### config.mk
export PLATFORM = asap7
export DESIGN_NAME = wb_arbiter
export DESIGN_NICKNAME = d
export VERILOG_FILES = /design/src/rtl/wb_arbiter_pkg.sv /design/src/rtl/wb_arbiter_rr2.sv /design/src/rtl/wb_arbiter.sv
export SDC_FILE = /design/constraint.sdc
export NUM_CORES = 1
export LEC_CHECK = 0
export BUFFER_PORTS_ARGS = -buffer_cell BUFx2_ASAP7_75t_R
export CAP_MARGIN = 20
export CORE_MARGIN = 3
export CORE_UTILIZATION = 47
export CORNER = BC
export CTS_BUF_LIST = BUFx16f_ASAP7_75t_R
export DETAILED_ROUTE_END_ITERATION = 7
export PLACE_DENSITY = 0.77
export SYNTH_ARGS = -nofsm -noshare
export SYNTH_HDL_FRONTEND = slang
export SYNTH_SLANG_ARGS = --single-unit
### constraint.sdc
# times in ps, capacitances in fF
create_clock -name clk -period 175 [get_ports clk]
set_input_delay 35 -clock clk [delete_from_list [all_inputs] [get_ports clk]]
set_output_delay 35 -clock clk [all_outputs]
set_load 5 [all_outputs]
### src/rtl/wb_arbiter_pkg.sv
// Shared constants for the write-back arbiter: sel codes, FSM states, grant bit indices.
// WB_DROP_R0_EN: when defined, writes to register 0 are granted but not committed.
package wb_arbiter_pkg;

    localparam logic [3:0] WB_SEL_ALU  = 4'd0;
    localparam logic [3:0] WB_SEL_LOAD = 4'd1;
    localparam logic [3:0] WB_SEL_HI   = 4'd2;
    localparam logic [3:0] WB_SEL_LO   = 4'd3;
    localparam logic [3:0] WB_SEL_EXC  = 4'd8;

    localparam int unsigned GNT_ALU  = 0;
    localparam int unsigned GNT_MD   = 1;
    localparam int unsigned GNT_LOAD = 2;
    localparam int unsigned GNT_EXC  = 3;

    typedef enum logic [1:0] {
        ST_IDLE,
        ST_LOAD_WAIT,
        ST_WRITE
    } wb_state_e;

    function automatic logic [3:0] wb_onehot(input int unsigned idx);
        logic [3:0] v;
        v = '0;
        v[idx[1:0]] = 1'b1;
        return v;
    endfunction

    function automatic logic wb_we(input logic [4:0] dest);
`ifdef WB_DROP_R0_EN
        return (dest != 5'd0);
`else
        return (dest == dest);
`endif
    endfunction

endpackage

### src/rtl/wb_arbiter_rr2.sv
// Two-way md/alu round-robin; the last-served pointer lives here and moves only on md/alu writes.
module wb_rr2 (
    input  logic clk,
    input  logic reset,
    input  logic i_req_md,
    input  logic i_req_alu,
    input  logic i_update,
    input  logic i_served_md,
    output logic o_pick_md
);

    logic r_last_md;

    always_ff @(posedge clk or negedge reset) begin
        if (!reset)
            r_last_md <= 1'b0;
        else if (i_update)
            r_last_md <= i_served_md;
    end

    // On a tie the requester not served last wins; md wins by default after reset.
    always_comb begin
        o_pick_md = i_req_md && (!i_req_alu || !r_last_md);
    end

endmodule

### src/rtl/wb_arbiter.sv
// Register-file write-back arbiter: exc > load > {md, alu round-robin}, one write per two cycles.
// Optional WB_DROP_R0_EN suppresses reg_write for destination register 0.
module wb_arbiter
    import wb_arbiter_pkg::*;
#(
    parameter int unsigned LOAD_WAIT = 2
) (
    input  logic       clk,
    input  logic       reset,
    input  logic       req_exc,
    input  logic       req_load,
    input  logic       req_md,
    input  logic       req_alu,
    input  logic [4:0] dest_exc,
    input  logic [4:0] dest_load,
    input  logic [4:0] dest_md,
    input  logic [4:0] dest_alu,
    input  logic       md_lo,
    output logic [3:0] mux_sel,
    output logic       reg_write,
    output logic [4:0] write_reg,
    output logic [3:0] gnt,
    output logic       load_kill,
    output logic       busy
);

    wb_state_e  r_state;
    logic [2:0] r_cnt;
    logic [4:0] r_load_dest;
    logic [3:0] r_gnt;
    logic [3:0] r_sel;
    logic [4:0] r_dest;
    logic       r_reg_write;

    logic w_pick_md;
    logic w_update;
    logic w_served_md;

    always_comb begin
        w_update    = (r_state == ST_WRITE) && (r_gnt[GNT_MD] || r_gnt[GNT_ALU]);
        w_served_md = r_gnt[GNT_MD];
    end

    wb_rr2 u_rr2 (
        .clk         (clk),
        .reset       (reset),
        .i_req_md    (req_md),
        .i_req_alu   (req_alu),
        .i_update    (w_update),
        .i_served_md (w_served_md),
        .o_pick_md   (w_pick_md)
    );

    always_ff @(posedge clk or negedge reset) begin
        if (!reset) begin
            r_state     <= ST_IDLE;
            r_cnt       <= '0;
            r_load_dest <= '0;
            r_gnt       <= '0;
            r_sel       <= '0;
            r_dest      <= '0;
            r_reg_write <= 1'b0;
        end else begin
            case (r_state)
                ST_IDLE: begin
                    if (req_exc) begin
                        r_state     <= ST_WRITE;
                        r_gnt       <= wb_onehot(GNT_EXC);
                        r_sel       <= WB_SEL_EXC;
                        r_dest      <= dest_exc;
                        r_reg_write <= wb_we(dest_exc);
                    end else if (req_load) begin
                        r_state     <= ST_LOAD_WAIT;
                        r_cnt       <= 3'(LOAD_WAIT - 1);
                        r_load_dest <= dest_load;
                    end else if (w_pick_md) begin
                        r_state     <= ST_WRITE;
                        r_gnt       <= wb_onehot(GNT_MD);
                        r_sel       <= md_lo ? WB_SEL_LO : WB_SEL_HI;
                        r_dest      <= dest_md;
                        r_reg_write <= wb_we(dest_md);
                    end else if (req_alu) begin
                        r_state     <= ST_WRITE;
                        r_gnt       <= wb_onehot(GNT_ALU);
                        r_sel       <= WB_SEL_ALU;
                        r_dest      <= dest_alu;
                        r_reg_write <= wb_we(dest_alu);
                    end
                end
                ST_LOAD_WAIT: begin
                    // An exception overrides the pending load; the load is never granted.
                    if (req_exc) begin
                        r_state     <= ST_WRITE;
                        r_cnt       <= '0;
                        r_gnt       <= wb_onehot(GNT_EXC);
                        r_sel       <= WB_SEL_EXC;
                        r_dest      <= dest_exc;
                        r_reg_write <= wb_we(dest_exc);
                    end else if (r_cnt == 3'd0) begin
                        r_state     <= ST_WRITE;
                        r_gnt       <= wb_onehot(GNT_LOAD);
                        r_sel       <= WB_SEL_LOAD;
                        r_dest      <= r_load_dest;
                        r_reg_write <= wb_we(r_load_dest);
                    end else begin
                        r_cnt <= r_cnt - 3'd1;
                    end
                end
                ST_WRITE: begin
                    r_state     <= ST_IDLE;
                    r_gnt       <= '0;
                    r_sel       <= '0;
                    r_dest      <= '0;
                    r_reg_write <= 1'b0;
                end
                default: begin
                    r_state <= ST_IDLE;
                end
            endcase
        end
    end

    always_comb begin
        mux_sel   = r_sel;
        reg_write = r_reg_write;
        write_reg = r_dest;
        gnt       = r_gnt;
        load_kill = (r_state == ST_LOAD_WAIT) && req_exc;
        busy      = (r_state != ST_IDLE);
    end

endmodule

==> results of run 1 <==
[final timing paths]
kind / from / cells past startpoint / to / slack (ps)
min in group clk: dest_load[2] / 2 / r_load_dest[2] / 20
max: r_state[1] / 3 / load_kill / 2
min: reset / 1 / mux_sel[0] / 16
max reg2reg: r_state[0] / 6 / r_load_dest[0] / 10
max in group asynchronous: reset / 1 / r_load_dest[4] / 144
min reg2reg: reg_write / 2 / reg_write / 48
[cell families after synthesis]
logic type	share of synthesized area
compound gates	0.275
simple gates	0.179
buf+inv	0.106
flops	0.435
other cells	0.00456
[through the flow]
step | cells | TNS (ps) | area [µm²] | power, mW
6_report | 249 | 0 | 25.5 | 0.898
5_1_grt | 249 | -0.522 | 25.5 | 0.926
4_1_cts | 247 | 0 | 25.4 | 0.897
3_5_place_dp | 240 | 0 | 24.1 | 0.657
3_3_place_gp | 240 | 0 | 24.1 | 0.653
2_1_floorplan | 159 | 0 | 20.1 | 0.576
[cell usage in the layout (no fill, tap or decap), drive strengths merged, types with 2 or more instances in the layout]
cell,Yosys,final
AND3,5,5
AO221,11,11
NAND2,8,8
AO32,6,6
DFFASRHQN,22,22
AND2,11,11
BUF,12,57
OA211,8,8
OA21,6,6
INV,21,22
NOR2,7,7
AO21,7,7
OAI22,2,2
TIEHI,1,22
AND4,2,2
OR3,3,3
[layout make-up]
type | count | area, µm² | area share
repair buffers | 54 | 4.26 | 0.167
flip-flops and latches | 22 | 8.34 | 0.326
clock inverters | 1 | 0.0583 | 0.00228
inverters | 21 | 0.933 | 0.0365
tie cells | 23 | 1.01 | 0.0394
clock buffers | 3 | 0.962 | 0.0377
well taps | 44 | 1.28 | 0.0502
multi-input cells | 81 | 8.70 | 0.341
[repair_timing]
action | in CTS | in global routing
hold buffers | 0 | 0
endpoints found under the setup margin | 1 | 1
pin swaps | 0 | 0
resized for setup | 1 | 0
setup buffers | 3 | 2
[power groups by stage]
stage                     clock network, mW  registers, mW  logic, mW
after floorplan                           0          0.285      0.291
after global placement                    0          0.284      0.369
after detailed placement                  0          0.285      0.372
after CTS                             0.233          0.280      0.385
after global routing                  0.237          0.283      0.406
final                                 0.232          0.279      0.387
[layer usage]
metal	vias to the layer above	track usage	share of wire	wire length [µm]
M7	-	0	0	0
M4	33	0.0199	0.12	58
M3	116	0.0754	0.46	229
M6	0	0	0	0
M2	829	0.0726	0.31	155
M1	594	-	-	-
M5	0	0.0247	0.11	53
==> results.yml, run 1 <==
logic_synthesis:
  async_flop_share: 1.00
  synth_area_per_cell_um2: 0.139
  ys_warn_count: 1
  synth_top_area_cell: "DFFASRHQNx1"
  synth_area_leaders: "DFFASRHQNx1, AO221x1, AND2x2"
  synth_cells: 138
  synth_common_cells: "DFFASRHQNx1, INVx1, AND2x2, AO221x1"
  syn-cell-area_um2: 19.2
  yosysUniqueCellTypes: 25
  ys_seq_area_frac: 0.435
  yosysMostFrequentCell: "DFFASRHQNx1"
  synth_top_area_frac: 0.435
  ys_ff_latch: 22
  synthFlopType: "DFFASRHQNx1"
cells_and_area:
  nets: 233
  final_layout_size_suffix_gt1_frac: 0.429
  antennaDiodeCount: 0
  nFillCells: 209
  area_delta_synth_final_pct: 33.2
  final_core_util: 0.681
outcome:
  outcome: "complete, no violations"
timing:
  fin_ws_ps: 2.22
  setup_viol_count_final: 0
  fmax_mhz: 5790
  max_slew_margin: 0.780
  tightestPinTransition_ps: 70.5
  fin_crit_sh: 0.987
  whs_ps: 15.5
  hold_viol_final: 0
  fin_crit_ps: 173
  skew_ps: 1.20
  drv_slew: 0
critical_path:
  arrival_ps: 138
  critPathMaxStageDelay_ps: 48
  crit_path_start_kind: "register"
  path_cells: "BUFx3, AND3x1, BUFx3"
  critPathMostFrequentCell: "BUFx3"
  crit_type: "reg2out"
  cp_slowest_cell: "DFFASRHQNx1"
  worstPathRequired_ps: 140
  cp_max_fo: 9
  end_kind: "output pin"
  cp_top_family: "flip-flops"
  critical_path_buf_inv_count: 2
drt:
  finalWirelength_um: 496
  num_vias: 1572
  viasPerCell: 6.31
  wl_per_cell_um: 1.99
  first_pass_iters: 4
  drc: 0
  ant_nets: 0
  drt-initial-drc-count: 32
place:
  hpwl_um: 411
  gp_congestion: 0.489
  portBuffers: 41
  pre_cts_ws_ps: 10.2
flow_run:
  drv_cap: 0
power_and_ir_drop:
  p_seq_frac: 0.311
  combinationalPowerShare: 0.431
  power.density_nw_per_um2: 35200
  internal-power_mw: 0.579
  vdd_drop_max_uv: 10600
  p_clk_frac: 0.258
  netSwitchingPower_mw: 0.319
  leakagePower_nw: 12.9
  switching_share: 0.355
clock_tree:
  cts_sinks: 22
  root_buffer: "BUFx16f"
  cts_tree: "done"
  clockBufferDepth: 2
  clock_latency_ps: 29
  numCtsBuffers: 3
  htreeDepth: 1
  clk_pin_slew_worst_paths_ps: 9
floorplan:
  core_area_um2: 37.5
  dieArea_um2: 153
  die_w_um: 12.4
  die_h_um: 12.4
  initial_utilization: 0.511
  io_pins: 43
  rows: 22
global_route:
  grt_max_degree: 23
  grt_pass1_vias: 1484
  overflow: 0
  track_usage: 0.0391
  grt_pass1_wl_um: 755
hold_path:
  holdCritPathClass: "in2async"
(Power assumes the default switching activity.)
==> inputs of run 2 (changes only) <==
--- a/config.mk
+++ b/config.mk
@@ -10,7 +10,6 @@
 export CORE_MARGIN = 3
 export CORE_UTILIZATION = 47
 export CORNER = BC
-export CTS_BUF_LIST = BUFx16f_ASAP7_75t_R
 export DETAILED_ROUTE_END_ITERATION = 7
 export PLACE_DENSITY = 0.77
 export SYNTH_ARGS = -nofsm -noshare
==> results.yml, run 2 (synthesis results as in run 1) <==
global_route:
  track_usage: 0.0391
  overflow: 0
  grt_pass1_vias: 1500
  grt_pass1_wl_um: 756
  grt_max_degree: 23
power_and_ir_drop:
  p_clk_frac: 0.136
  switching_share: 0.390
  leakagePower_nw: 12.3
  vdd_drop_max_uv: 7480
  internal-power_mw: 0.478
  p_seq_frac: 0.352
  combinationalPowerShare: 0.512
  power.density_nw_per_um2: 31200
  netSwitchingPower_mw: 0.306
timing:
  tightestPinTransition_ps: 69.6
  skew_ps: 2.57
  drv_slew: 0
  fmax_mhz: 5710
  max_slew_margin: 0.783
  setup_viol_count_final: 1
  fin_crit_sh: 1.00
  fin_crit_ps: 175
  whs_ps: 4.51
  fin_ws_ps: -0.211
  hold_viol_final: 0
  rsz0062_at_grt: "true"
cells_and_area:
  layoutNonFillerInstCount: 249
  final_layout_size_suffix_gt1_frac: 0.434
  area_delta_synth_final_pct: 30.7
  antennaDiodeCount: 0
  regArea_um2: 8.34
  layout_commonest_cell: "BUFx2"
  final_cell_area_um2: 25.1
  nFillCells: 215
  layout_common_cells: "BUFx2, DFFASRHQNx1, TIEHIx1"
  nets: 233
  final_core_util: 0.668
  multi_input_area_um2: 8.76
clock_tree:
  numCtsBuffers: 3
  cts_sinks: 22
  cts_tree: "done"
  ctsHoldBuffers: 0
  htreeDepth: 1
  clock_latency_ps: 35
  root_buffer: "BUFx2"
  clockBufferDepth: 2
  clk_pin_slew_worst_paths_ps: 27
critical_path:
  path_cells: "BUFx3, AND2x4, INVx2, BUFx6f"
  worstPathRequired_ps: 140
  cp_slowest_cell: "DFFASRHQNx1"
  arrival_ps: 140
  crit_type: "reg2out"
  end_kind: "output pin"
  cp_max_fo: 3
  crit_path_start_kind: "register"
  critPathMaxStageDelay_ps: 51
place:
  numPlacedInstances: 240
  pre_cts_ws_ps: 10.2
  portBuffers: 41
  gp_congestion: 0.489
  place_area_um2: 24.1
  hpwl_um: 411
floorplan:
  io_pins: 43
  initial_utilization: 0.511
  die_w_um: 12.4
  rows: 22
  die_h_um: 12.4
  dieArea_um2: 153
  core_area_um2: 37.5
drt:
  first_pass_iters: 4
  num_vias: 1551
  drc: 0
  finalWirelength_um: 496
  wl_per_cell_um: 1.99
  ant_nets: 0
  viasPerCell: 6.23
  drt-initial-drc-count: 41
outcome:
  violations: "negative setup slack"
  outcome: "complete, but fails checks"
hold_path:
  holdCritPathClass: "in2async"
flow_run:
  drv_cap: 0
run 2: changes by cell type in the layout (fill, tap and decap cells not counted), sizes merged:
cell,before,now
INV,22,21
BUF,57,58
run 2: power by group through the flow:
stage                     Clock [mW]  Combinational [mW]  Sequential, mW
after global placement             0               0.369           0.284
after floorplan                    0               0.291           0.285
final                          0.106               0.401           0.276
after CTS                      0.109               0.398           0.278
after detailed placement           0               0.372           0.285
after global routing           0.113               0.421           0.280
run 2: final timing paths:
path / from / end / slack (ps) / depth (start not counted)
min in group clk: dest_load[4] / r_load_dest[4] / 9 / 2
min: reset / mux_sel[3] / 5 / 1
min reg2reg: reg_write / reg_write / 48 / 2
max reg2reg: r_state[0] / write_reg[1] / 5 / 5
max in group asynchronous: reset / r_load_dest[4] / 154 / 1
max: r_state[1] / busy / -0.2 / 4
run 2: final cells by class:
type / instances / area share
tie: 23 / 0.0401
timing repair buffer: 54 / 0.173
tap: 44 / 0.0512
inverter: 21 / 0.0378
sequential: 22 / 0.333
clock buffer: 4 / 0.0157
multi-input combinational: 81 / 0.350
run 2: critical path: cells and delay by family (launching register included):
| kind | cells | cell delay [ps] |
|---|---|---|
| buffers and inverters | 3 | 38 |
| DFF | 1 | 51 |
| and+or+nand+nor | 1 | 15 |
run 2: through the flow:
stage               power [mW]  setup TNS, ps
global placement         0.653              0
finish                   0.783         -0.211
detailed placement       0.657              0
CTS                      0.784          -3.56
floorplan                0.576              0
global route             0.813          -11.9
run 2: per-layer routing:
metal	global-route usage	up-vias	wire, µm
M7	0	-	0
M4	0.0191	31	62
M2	0.0720	809	151
M5	0.0255	0	53
M1	-	594	-
M6	0	0	0
M3	0.0762	117	230
run 2: timing repair:
item	CTS	global route
setup endpoints to repair	2	6
gates cloned	0	0
gates resized for setup	6	0
setup buffers	5	1
hold endpoints to repair	0	0
pin swaps	0	0
==> inputs of run 3 (changes only) <==
--- a/config.mk
+++ b/config.mk
@@ -8,10 +8,11 @@
 export BUFFER_PORTS_ARGS = -buffer_cell BUFx2_ASAP7_75t_R
 export CAP_MARGIN = 20
 export CORE_MARGIN = 3
-export CORE_UTILIZATION = 47
+export CORE_UTILIZATION = 49
 export CORNER = BC
+export CTS_BUF_LIST = BUFx4_ASAP7_75t_R
 export DETAILED_ROUTE_END_ITERATION = 7
-export PLACE_DENSITY = 0.77
+export PLACE_DENSITY = 0.79
 export SYNTH_ARGS = -nofsm -noshare
 export SYNTH_HDL_FRONTEND = slang
 export SYNTH_SLANG_ARGS = --single-unit
==> results.yml, run 3 (synthesis results as in run 1) <==
floorplan:
  core_area_um2: 36.9
  initial_utilization: 0.520
  dieArea_um2: 150
  die_h_um: 12.3
  rows: 22
  die_w_um: 12.3
  io_pins: 43
timing:
  drv_slew: 0
  hold_viol_final: 0
  setup_viol_count_final: 0
  whs_ps: 3.93
  fin_crit_sh: 1.00
  tightestPinTransition_ps: 68.1
  rsz0062_at_grt: "true"
  fmax_mhz: 5720
  max_slew_margin: 0.787
  skew_ps: 1.57
  fin_crit_ps: 175
cells_and_area:
  antennaDiodeCount: 0
  area_delta_synth_final_pct: 30.5
  final_layout_size_suffix_gt1_frac: 0.439
  layout_common_cells: "BUFx2, DFFASRHQNx1, TIEHIx1"
  nFillCells: 197
  final_core_util: 0.678
  nets: 234
  layout_commonest_cell: "BUFx2"
drt:
  viasPerCell: 6.28
  finalWirelength_um: 486
  m3WireLength_um: 213
  ant_nets: 0
  wl_m2_um: 157
  first_pass_iters: 5
  wl_m4_um: 58
  wl_per_cell_um: 1.95
  drt-initial-drc-count: 44
  num_vias: 1563
  top_layer: "M5"
  drc: 0
power_and_ir_drop:
  p_seq_frac: 0.358
  internal-power_mw: 0.472
  vdd_drop_max_uv: 9020
  p_clk_frac: 0.123
  leakagePower_nw: 12.3
  netSwitchingPower_mw: 0.303
  total_power_mw: 0.775
  combinationalPowerShare: 0.518
  power.density_nw_per_um2: 31000
  switching_share: 0.391
place:
  gp_congestion: 0.515
  hpwl_um: 409
  portBuffers: 41
global_route:
  grt_pass1_wl_um: 733
  overflow: 0
  track_usage: 0.0385
  grt_pass1_vias: 1452
  grt_max_degree: 23
clock_tree:
  cts_tree: "done"
  root_buffer: "BUFx4"
  ctsHoldBuffers: 0
  numCtsBuffers: 3
  cts_sinks: 22
  htreeDepth: 1
  clockBufferDepth: 2
  clk_pin_slew_worst_paths_ps: 17
  clock_latency_ps: 39
outcome:
  outcome: "complete, no violations"
critical_path:
  r2r_cells: 6
  r2r-start: "r_state[0]"
  crit_path_start_kind: "register"
  reg2reg_to: "mux_sel[0]"
  crit_type: "reg2out"
  end_kind: "output pin"
  cp_max_fo: 3
  worstPathRequired_ps: 140
  regToRegSetupSlack_ps: 3
  arrival_ps: 140
flow_run:
  drv_cap: 0
hold_path:
  holdCritPathClass: "in2async"
-- run 3: changes by cell type in the layout (fill, tap and decap cells not counted) --
| cell | change |
|---|---|
| BUFx6f | -1 |
| AND3x2 | +1 |
| AND3x1 | -1 |
| BUFx2 | -3 |
| BUFx8 | -1 |
| BUFx3 | +2 |
| BUFx4 | +3 |
-- run 3: cell type report --
type,instances,area [µm²],area share
well taps,44,1.28,0.0513
clock buffers,3,0.306,0.0122
repair buffers,55,4.36,0.174
inverters,21,0.948,0.0379
multi-input cells,81,8.78,0.351
tie cells,23,1.01,0.0402
flip-flops and latches,22,8.34,0.333
-- run 3: worst max path at each step --
stage	start	to	slack, ps
finish	r_state[1]	load_kill	0.09
global route	r_state[1]	load_kill	-4
CTS	r_state[0]	busy	0.06
detailed placement	req_exc	mux_sel[0]	12
global placement	req_md	mux_sel[0]	13
floorplan	r_cnt[0]	mux_sel[0]	2
-- run 3: layer usage --
layer,GRT usage,up-vias
M3,0.0705,120
M7,0,-
M2,0.0705,814
M6,0,0
M4,0.0191,34
M1,-,595
M5,0.0303,0
-- run 3: critical path, cell delays in order (launching register included) --
cell,delay [ps]
DFFASRHQNx1,49
BUFx3,17
AND3x1,17
BUFx3,17
-- run 3: through the flow --
stage,TNS [ps],worst slack (ps),cell area (µm²),cells
2_1_floorplan,0,2.27,20.1,159
3_3_place_gp,0,13.3,24.2,242
3_5_place_dp,0,11.6,24.2,242
4_1_cts,0,0.0598,24.9,249
5_1_grt,-5.01,-3.74,25.0,249
6_report,0,0.0863,25.0,249
-- run 3: power by group through the flow --
stage | Clock (mW) | Combinational (mW) | Sequential [mW]
6_report | 0.0956 | 0.402 | 0.278
3_3_place_gp | 0 | 0.376 | 0.282
2_1_floorplan | 0 | 0.291 | 0.285
4_1_cts | 0.0969 | 0.399 | 0.278
5_1_grt | 0.102 | 0.419 | 0.281
3_5_place_dp | 0 | 0.378 | 0.284
-- run 3: repair_timing --
| item | CTS | global route |
|---|---|---|
| endpoints found under the setup margin | 2 | 6 |
| setup buffers | 5 | 0 |
| gates resized for setup | 3 | 4 |
| cloned | 0 | 0 |
